<file path="config.mk">
export PLATFORM = ihp-sg13g2
export DESIGN_NAME = ina_reg_bank
export DESIGN_NICKNAME = d
export VERILOG_FILES = /design/src/rtl/ina_reg_bank_pkg.sv /design/src/rtl/ina_sat_mul.sv /design/src/rtl/ina_reg_bank.sv
export SDC_FILE = /design/constraint.sdc
export NUM_CORES = 1
export LEC_CHECK = 0
export ABC_CLOCK_PERIOD_IN_PS = 4910
export BUFFER_PORTS_ARGS = -buffer_cell sg13g2_buf_2
export CAP_MARGIN = 20
export CORE_UTILIZATION = 45
export CTS_CLUSTER_SIZE = 8
export DETAILED_ROUTE_END_ITERATION = 12
export PLACE_DENSITY = 0.7
export SLEW_MARGIN = 20
export SYNTH_ARGS = -nofsm -noshare
export SYNTH_HDL_FRONTEND = slang
export SYNTH_SLANG_ARGS = --single-unit
</file>
<file path="constraint.sdc">
create_clock -name clk -period 4.91 [get_ports clk]
set_clock_uncertainty 0.05 [all_clocks]
set_input_delay 0.491 -clock clk [delete_from_list [all_inputs] [get_ports clk]]
set_output_delay 0.491 -clock clk [all_outputs]
set_load 0.005 [all_outputs]
</file>
<file path="src/rtl/ina_reg_bank_pkg.sv">
// ina_reg_bank_pkg: register map, CONFIG fields, reset defaults and compute FSM states
package ina_reg_bank_pkg;
  localparam logic [7:0] P_CFG = 8'd0;
  localparam logic [7:0] P_SHUNT = 8'd1;
  localparam logic [7:0] P_BUS = 8'd2;
  localparam logic [7:0] P_POWER = 8'd3;
  localparam logic [7:0] P_CURRENT = 8'd4;
  localparam logic [7:0] P_CAL = 8'd5;
  localparam logic [15:0] CFG_RST_DEF = 16'h399F;
  localparam logic [15:0] CAL_RST_DEF = 16'h0000;
  localparam int CFG_RST_BIT = 15;
  localparam int CFG_AVG_LSB = 9;
  localparam int CFG_AVG_MSB = 11;
  typedef enum logic [1:0] {S_IDLE, S_MUL_I, S_MUL_P, S_DONE} state_t;
endpackage

</file>
<file path="src/rtl/ina_sat_mul.sv">
// ina_sat_mul: signed multiply, >>>12, saturate to signed or unsigned 16-bit with overflow flag
module ina_sat_mul (
  input  logic signed [16:0] i_a,
  input  logic signed [16:0] i_b,
  input  logic               i_uns,
  output logic        [15:0] o_p,
  output logic               o_ovf
);
  logic signed [33:0] w_prod;
  logic signed [21:0] w_sh;
  assign w_prod = i_a * i_b;
  assign w_sh = 22'(w_prod >>> 12);
  assign o_ovf = i_uns ? (w_sh > 22'sd65535) : (w_sh > 22'sd32767 || w_sh < -22'sd32768);
  assign o_p = !o_ovf ? w_sh[15:0] : i_uns ? 16'hFFFF : w_sh[21] ? 16'h8000 : 16'h7FFF;
endmodule

</file>
<file path="src/rtl/ina_reg_bank.sv">
// ina_reg_bank: INA-style register bank with current/power compute FSM
// Optional sample averaging enabled by defining INA_AVG_EN.
module ina_reg_bank
  import ina_reg_bank_pkg::*;
#(
  parameter logic [15:0] CFG_RST = CFG_RST_DEF,
  parameter logic [15:0] CAL_RST = CAL_RST_DEF
) (
  input  logic               clk,
  input  logic               rst,
  input  logic               wr_stb,
  input  logic        [7:0]  wr_ptr,
  input  logic        [15:0] wr_data,
  input  logic        [7:0]  rd_ptr,
  input  logic               rd_stb,
  output logic        [15:0] rd_data,
  input  logic               meas_valid,
  input  logic signed [15:0] shunt_in,
  input  logic        [12:0] bus_in,
  output logic               cnvr,
  output logic               ovf
);
  logic [15:0] r_cfg, r_cal, r_cal_snap, r_power;
  logic signed [15:0] r_shunt, r_current;
  logic [12:0] r_bus;
  logic r_cnvr, r_ovf, r_sat;
  state_t r_state;
  logic w_cfg_wr, w_srst, w_clr, w_start, w_ovf;
  logic [15:0] w_mean, w_abs, w_p;
  logic signed [16:0] w_a, w_b;
  assign w_cfg_wr = wr_stb && wr_ptr == P_CFG;
  assign w_srst = w_cfg_wr && wr_data[CFG_RST_BIT];
  assign w_clr = w_cfg_wr || (rd_stb && rd_ptr == P_POWER);
`ifdef INA_AVG_EN
  logic signed [22:0] r_acc, w_acc_n;
  logic [6:0] r_cnt;
  logic [2:0] w_n;
  logic w_last;
  assign w_n = r_cfg[CFG_AVG_MSB:CFG_AVG_LSB];
  assign w_acc_n = r_acc + shunt_in;
  assign w_last = r_cnt == ((7'd1 << w_n) - 7'd1);
  assign w_mean = 16'(w_acc_n >>> w_n);
  assign w_start = meas_valid && r_state == S_IDLE && w_last;
  always_ff @(posedge clk) begin
    if (rst || w_cfg_wr) begin
      r_acc <= '0;
      r_cnt <= '0;
    end else if (meas_valid && r_state == S_IDLE) begin
      r_acc <= w_last ? '0 : w_acc_n;
      r_cnt <= w_last ? '0 : r_cnt + 7'd1;
    end
  end
`else
  assign w_mean = shunt_in;
  assign w_start = meas_valid && r_state == S_IDLE;
`endif
  // One multiplier serves both steps: signed current in MUL_I, unsigned power in MUL_P
  assign w_abs = r_current[15] ? 16'(-r_current) : r_current;
  assign w_a = r_state == S_MUL_P ? {1'b0, w_abs} : {r_shunt[15], r_shunt};
  assign w_b = r_state == S_MUL_P ? {4'b0, r_bus} : {1'b0, r_cal_snap};
  ina_sat_mul u_mul (.i_a(w_a), .i_b(w_b), .i_uns(r_state == S_MUL_P), .o_p(w_p), .o_ovf(w_ovf));
  always_ff @(posedge clk) begin
    if (rst || w_srst) begin
      r_cfg <= CFG_RST;
      r_cal <= CAL_RST;
      r_cal_snap <= '0;
      r_shunt <= '0;
      r_bus <= '0;
      r_power <= '0;
      r_current <= '0;
      r_cnvr <= 1'b0;
      r_ovf <= 1'b0;
      r_sat <= 1'b0;
      r_state <= S_IDLE;
    end else begin
      if (w_cfg_wr) r_cfg <= {1'b0, wr_data[14:0]};
      if (wr_stb && wr_ptr == P_CAL) r_cal <= {wr_data[15:1], 1'b0};
      r_cnvr <= r_state == S_DONE ? 1'b1 : w_clr ? 1'b0 : r_cnvr;
      r_ovf <= (r_state == S_DONE && r_sat) ? 1'b1 : w_clr ? 1'b0 : r_ovf;
      case (r_state)
        S_IDLE: if (w_start) begin
          r_shunt <= w_mean;
          r_bus <= bus_in;
          r_cal_snap <= r_cal;
          r_state <= S_MUL_I;
        end
        S_MUL_I: begin
          r_current <= w_p;
          r_sat <= w_ovf;
          r_state <= S_MUL_P;
        end
        S_MUL_P: begin
          r_power <= w_p;
          r_sat <= r_sat | w_ovf;
          r_state <= S_DONE;
        end
        default: r_state <= S_IDLE;
      endcase
    end
  end
  always_comb
    rd_data = rd_ptr == P_CFG ? r_cfg :
              rd_ptr == P_SHUNT ? r_shunt :
              rd_ptr == P_BUS ? {r_bus, 1'b0, r_cnvr, r_ovf} :
              rd_ptr == P_POWER ? r_power :
              rd_ptr == P_CURRENT ? r_current :
              rd_ptr == P_CAL ? r_cal : 16'h0000;
  assign cnvr = r_cnvr;
  assign ovf = r_ovf;
endmodule

</file>
==> results of run 1 <==
report_power, final:
| group | switching [mW] | internal [mW] | total (mW) |
|---|---|---|---|
| clock | 0.252 | 0.500 | 0.754 |
| sequential | 0.0215 | 1.25 | 1.27 |
| combinational | 0.340 | 0.231 | 0.572 |
| total | 0.614 | 1.98 | 2.60 |
metrics by stage:
stage               area [µm²]  instances
finish                   46800       4465
detailed placement       44700       4334
CTS                      46200       4434
global placement         44700       4333
floorplan                37800       3428
global route             46800       4465
per-layer routing:
| metal | up-vias | global-route usage (%) | wire length, µm |
|---|---|---|---|
| Metal1 | 13200 | - | - |
| Metal2 | 11300 | 30.0 | 47200 |
| Metal3 | 1202 | 20.5 | 45300 |
| Metal4 | 30 | 1.40 | 10400 |
| Metal5 | - | 0 | 161 |
final timing paths:
kind           startpoint  cells past startpoint       endpoint  slack (ps)
max          r_current[0]                     42  r_current[14]        -420
min              r_cfg[5]                      2       r_cfg[5]         250
max reg2reg  r_current[0]                     42  r_current[14]        -420
min reg2reg      r_cfg[5]                      2       r_cfg[5]         250
kinds of logic (layout without fill, tap and decap cells):
| group | after synthesis | in the layout | share of synthesized area [%] |
|---|---|---|---|
| buffers and inverters | 444 | 1481 | 9.91 |
| xor gates and xnor gates | 505 | 505 | 19.8 |
| AOI/OAI and AO/OA | 776 | 776 | 20.8 |
| and+or+nand+nor | 1417 | 1417 | 31.7 |
| muxes | 64 | 64 | 3.13 |
| DFF | 111 | 111 | 14.7 |
| other | 1 | 111 | 0.0196 |
timing repair:
| item | CTS | global route |
|---|---|---|
| setup buffers | 82 | 45 |
| pin swaps | 65 | 108 |
| gates resized for setup | 29 | 57 |
| hold buffers | 0 | 0 |
| endpoints found under the setup margin | 19 | 27 |
worst max-delay path, delay by kind of cell (launching register included):
family	cells	cell delay [ps]
flip-flops	1	190
AO/OA/AOI/OAI	17	2060
XOR/XNOR	2	320
AND/OR/NAND/NOR	11	1310
buffers and inverters	12	1280
cell usage in the layout, fill, tap and decap left out, types with 20 or more instances in the layout:
master	instances
nor2b_1	62
buf_1	1128
inv_1	76
a21o_1	66
nand2b_1	95
nor3_1	47
nor2_2	29
nand3_1	106
dfrbpq_1	104
mux2_1	64
nand4_1	34
tiehi	111
a21oi_2	21
buf_8	32
buf_2	204
nor2_1	282
a22oi_1	83
or2_1	56
buf_4	20
buf_16	20
xor2_1	151
a221oi_1	39
xnor2_1	354
a21oi_1	273
o21ai_1	293
and2_1	77
nand2_1	533
area by class of cell:
cell class                 count  area share, %
sequential                   111           11.6
multi-input combinational   2762           60.1
timing repair buffer        1387           24.0
clock buffer                  17           1.65
clock inverter                 1         0.0116
inverter                      76          0.888
tie                          111           1.72
flip-flops by register name, summed over array words and instances (netlist names):
register    flops
cnvr            1
r_current      16
r_power        16
r_cal_snap     15
r_bus          13
r_cfg          15
r_cal          15
ovf             1
r_shunt        16
r_sat           1
r_state         2
==> results.md, run 1 <==
* CTS buffer count at 17
* Share of the synthesized area in the top cell type at 14.7%
* CTS tree: built
* Peak VDD IR at about 3400 µV
* Initial core utilization at 45.6%
* Routed Antenna Nets at 0
* Worst setup SP type: flop
* Max FO, Critical Path at 7
* Crit path largest cell delay at 230 ps
* Max Cap Violations at 0
* Mapped Cells at about 3300
* Peak Freq at 188 MHz
* Critical Path Most Common Cell: o21ai_1
* Total iterations of the first detailed-routing run at 5
* Critical path class: flop to flop
* H-tree levels at 4
* Std-Cell Rows at 75
* DPL Wire Length at 88100 µm
* Leak at 2360 nW
* Initial drt markers at 1719
* DRC at 0
* Max-fanout violation count at 1
* Number of synthesized register bits at 111
* IO Pins at between 80 and 90
* Vias/cell at 5.76
* Tmin final at ~5300 ps
* Library cells used by synthesis at 39
* Setup violations, final at 18
* Area grow syn2layout at 26.4%
* Core area at just over 80000 µm²
* Mapped cell area at between 30000 and 40000 µm²
* Share of cells above drive strength 1 at a little over 8%
* Worst hold path type: flop to flop
* Pwr dens at approximately 55 nW/µm²
* Top post-synthesis cells by area: dfrbpq_1 15%, xnor2_1 14%, nand2_1 11%
* Synth Area per Inst at ~11 µm²
* Number of diodes at 0
* Final Power at roughly 2.6 mW
* Vias in the first global route at 24400
* Die width at approximately 320 µm
* Synth cell count leaders: 543 x nand2_1, 354 x xnor2_1, 299 x nor2_1
* Die H at ~320 µm
* DP Worst Slack at -560 ps
* Clock tree sinks at 111
* Routed wire length at 103000 µm
* Final Hold Viols at 0
* Slew @ Worst Pin at about 570 ps
* Via count at around 26000
* Register Area at 5450 µm²
* Outcome: finished, violations left
* Gr usage total at 12.7%
* Top cell type by total area after synthesis: dfrbpq_1
* Slew Limit Fails at 0
* IO Port Bufs at 83
* Fill cells at 4806
* Failing checks: fanout limit, setup timing
* Critical Path Sink Type: flop
* Root Driver: buf_16
* Initial antenna violation count at 0
* Largest net degree at the start of global routing at 17
* RSZ-0062 raised after global routing: true
* CTS Buffer Depth at 2
* Overflow after GRT at 0
* Worst endpoint data arrival time at approximately 5400 ps
* Final core occ at 57.6%
* Fin Hold WS at 253 ps
* Die area at 104000 µm²
* Count leader, synth: nand2_1
* Max transition margin at around 77%
* Total negative slack at -6860 ps
* Area taken by multi-input logic gates at 28100 µm²
* CP max-delay cell: xor2_1
* Wire per inst at 23.1 µm
* Tapcells at 0
* First-pass GRT wire length at 157000 µm
* GPL Wtd Cong at 0.561
* Synthesis warning total at 1
* Fin nets at 4532
* Main synth FF type: dfrbpq_1
* Insertion delay to the later sink of the worst-skew pair at 220 ps
* Sequential area share after synthesis at around 15%
* Setup slack after layout at -422 ps
* Period utilization at 109%
* Worst-path clk slew at 20 ps
* Req. time, crit path at 4960 ps
Power figures use the tool's default switching activity.
==> run 2: changes to the inputs <==
--- a/config.mk
+++ b/config.mk
@@ -11,6 +11,7 @@
 export CORE_UTILIZATION = 45
 export CTS_CLUSTER_SIZE = 8
 export DETAILED_ROUTE_END_ITERATION = 12
+export GPL_TIMING_DRIVEN = 0
 export PLACE_DENSITY = 0.7
 export SLEW_MARGIN = 20
 export SYNTH_ARGS = -nofsm -noshare
==> constraint.sdc (replaced) <==
create_clock -name clk -period 4.91 [get_ports clk]
set_clock_uncertainty 0.05 [all_clocks]
set_input_delay 0.7365 -clock clk [delete_from_list [all_inputs] [get_ports clk]]
set_output_delay 0.7365 -clock clk [all_outputs]
set_load 0.005 [all_outputs]
==> run 2 against run 1 <==
Against the previous run:
- critical path depth up 9
- combinational power rose by 22%
- power up 4.7%
- the flow still finishes with violations (fanout limit, setup timing)
- critical endpoint is now r_current[6]
- sequential power hardly changed
==> results.md, run 2 (synthesis gave the netlist of run 1 again) <==
* DP Worst Slack at -3190 ps (-2630 ps)
* Share of cells above drive strength 1 at 11.7% (+3.6 points)
* Crit path largest cell delay at 290 ps (+60 ps)
* Clock tree sinks at 111 (unchanged)
* Cell family with most CP delay: buffers and inverters
* Max-fanout violation count at 1 (unchanged)
* CTS tree: built
* Critical Path Most Common Cell: buf_16
* DPL Wire Length at 91800 µm (+4.2%)
* Peak VDD IR at 3530 µV (+3.9%)
* Number of diodes at 0 (unchanged)
* Max FO, Critical Path at 8 (+1)
* Area grow syn2layout at 21.5%
* First-pass GRT wire length at 167000 µm (+6.3%)
* Via count at 25400 (-1.1%)
* Routed Antenna Nets at 0 (unchanged)
* CTS buffer count at 17 (unchanged)
* Setup violations, final at 22 (+4)
* Initial antenna violation count at 0 (unchanged)
* Period utilization at 121% (+12 points)
* Outcome: finished, violations left
* Largest net degree at the start of global routing at 17 (unchanged)
* Fin Hold WS at 255 ps (+1.66 ps)
* Final core occ at 55.4% (-2.2 points)
* Die H at 322 µm (unchanged)
* Root Driver: buf_16
* Cell area after layout at 45000 µm² (-3.8%)
* Critical path class: flop to flop
* GPL Wtd Cong at 0.569 (+1.6%)
* Gr usage total at 14.0% (+1.3 points)
* IO Pins at 84 (unchanged)
* Worst setup SP type: flop
* Die area at 104000 µm² (unchanged)
* Leak at 2510 nW (+6.2%)
* Req. time, crit path at 4960 ps (about the same)
* Overflow after GRT at 0 (unchanged)
* Core area at 81200 µm² (unchanged)
* Failing checks: fanout limit, setup timing
* Die width at 322 µm (unchanged)
* Slew Limit Fails at 0 (unchanged)
* Vias in the first global route at 23600 (-3.3%)
* Initial core utilization at 45.6% (unchanged)
* Hold-fix buffers at CTS at 0 (unchanged)
* Routed wire length at 114000 µm (+11%)
* Commonest non-fill, non-tap cells in the layout: 596 x buf_1, 524 x nand2_1, 354 x xnor2_1
* Most common cell after layout, fill and taps aside: buf_1
* Total iterations of the first detailed-routing run at 6 (+1)
* CTS Buffer Depth at 2 (unchanged)
* RSZ-0062 raised after global routing: true
* Peak Freq at 169 MHz (-10%)
* DRC at 0 (unchanged)
* Worst-path clk slew at 30 ps (about the same)
* Insertion delay to the later sink of the worst-skew pair at 220 ps (about the same)
* Tmin final at 5920 ps (+590 ps)
* WP buf/inv at 21 (+9)
* Setup slack after layout at -1010 ps (-590 ps)
* Dpl cell area at 39700 µm² (-11%)
* Wire per inst at 28.8 µm (+25%)
* H-tree levels at 4 (unchanged)
* Std-Cell Rows at 75 (unchanged)
* Initial drt markers at 2323 (+35%)
* Slew @ Worst Pin at 420 ps (-152 ps)
* Worst endpoint data arrival time at 5970 ps (+590 ps)
* Tapcells at 0 (unchanged)
* Fin nets at 4041 (-11%)
* IO Port Bufs at 80 (-3.6%)
* Critical Path Sink Type: flop
* Worst hold path type: flop to flop
* CP max-delay cell: a221oi_1
* Largest regs: r_current: 16 flops, r_power: 16 flops, r_shunt: 16 flops
* Final Hold Viols at 0 (unchanged)
* Vias/cell at 6.40 (+11%)
* Max transition margin at 83.3% (+6.1 points)
* Max Cap Violations at 0 (unchanged)
* Pwr dens at 60.4 nW/µm² (+8.8%)
[run 2: layer usage]
layer / GRT usage (%) / vias to the layer above / wire, µm
Metal1: - / 12200 / -
Metal2: 32.5 / 11400 / 48600
Metal3: 21.3 / 1704 / 47200
Metal4: 3.42 / 108 / 17200
Metal5: 0.160 / - / 1360
[run 2: power by group]
part | total, mW | switching (mW) | internal [mW]
Combinational | 0.696 | 0.400 | 0.295
Clock | 0.765 | 0.263 | 0.500
Sequential | 1.26 | 0.00973 | 1.25
Total | 2.72 | 0.673 | 2.04
[run 2: timing repair]
action | 4_1_cts | 5_1_grt
pin swaps | 194 | 112
endpoints found under the hold margin | 0 | 0
gates resized for setup | 299 | 64
cloned | 0 | 0
setup endpoints to repair | 33 | 29
setup buffers | 277 | 66
[run 2: final timing paths]
check | startpoint | to | slack, ps | depth (start not counted)
hold reg to reg | r_power[13] | r_power[13] | 250 | 2
setup / recovery | r_state[0] | r_current[6] | -1010 | 51
hold / removal | r_power[13] | r_power[13] | 250 | 2
setup reg to reg | r_state[0] | r_current[6] | -1010 | 51
[run 2: cell type report]
type / instances / area [µm²]
flip-flops and latches: 111 / 5440
multi-input cells: 2762 / 28400
clock buffers: 17 / 771
tie cells: 111 / 806
fillers: 4777 / 36200
clock inverters: 1 / 5.44
inverters: 76 / 421
plain buffers: 344 / 3540
repair buffers: 552 / 5620
[run 2: metrics by stage]
stage / TNS (ps) / total power, mW / std cells
6_report: -18320 / 2.72 / 3974
5_1_grt: -27970 / 2.78 / 3974
4_1_cts: -15160 / 2.67 / 3938
3_5_place_dp: -73260 / 1.79 / 3660
3_3_place_gp: -26500 / 1.75 / 3508
2_1_floorplan: 0 / 1.59 / 3428
[run 2: worst min-delay path, cell delays in order (launching register included)]
cell	delay, ps
dfrbpq_1	180
a21oi_2	60
nor2_1	30
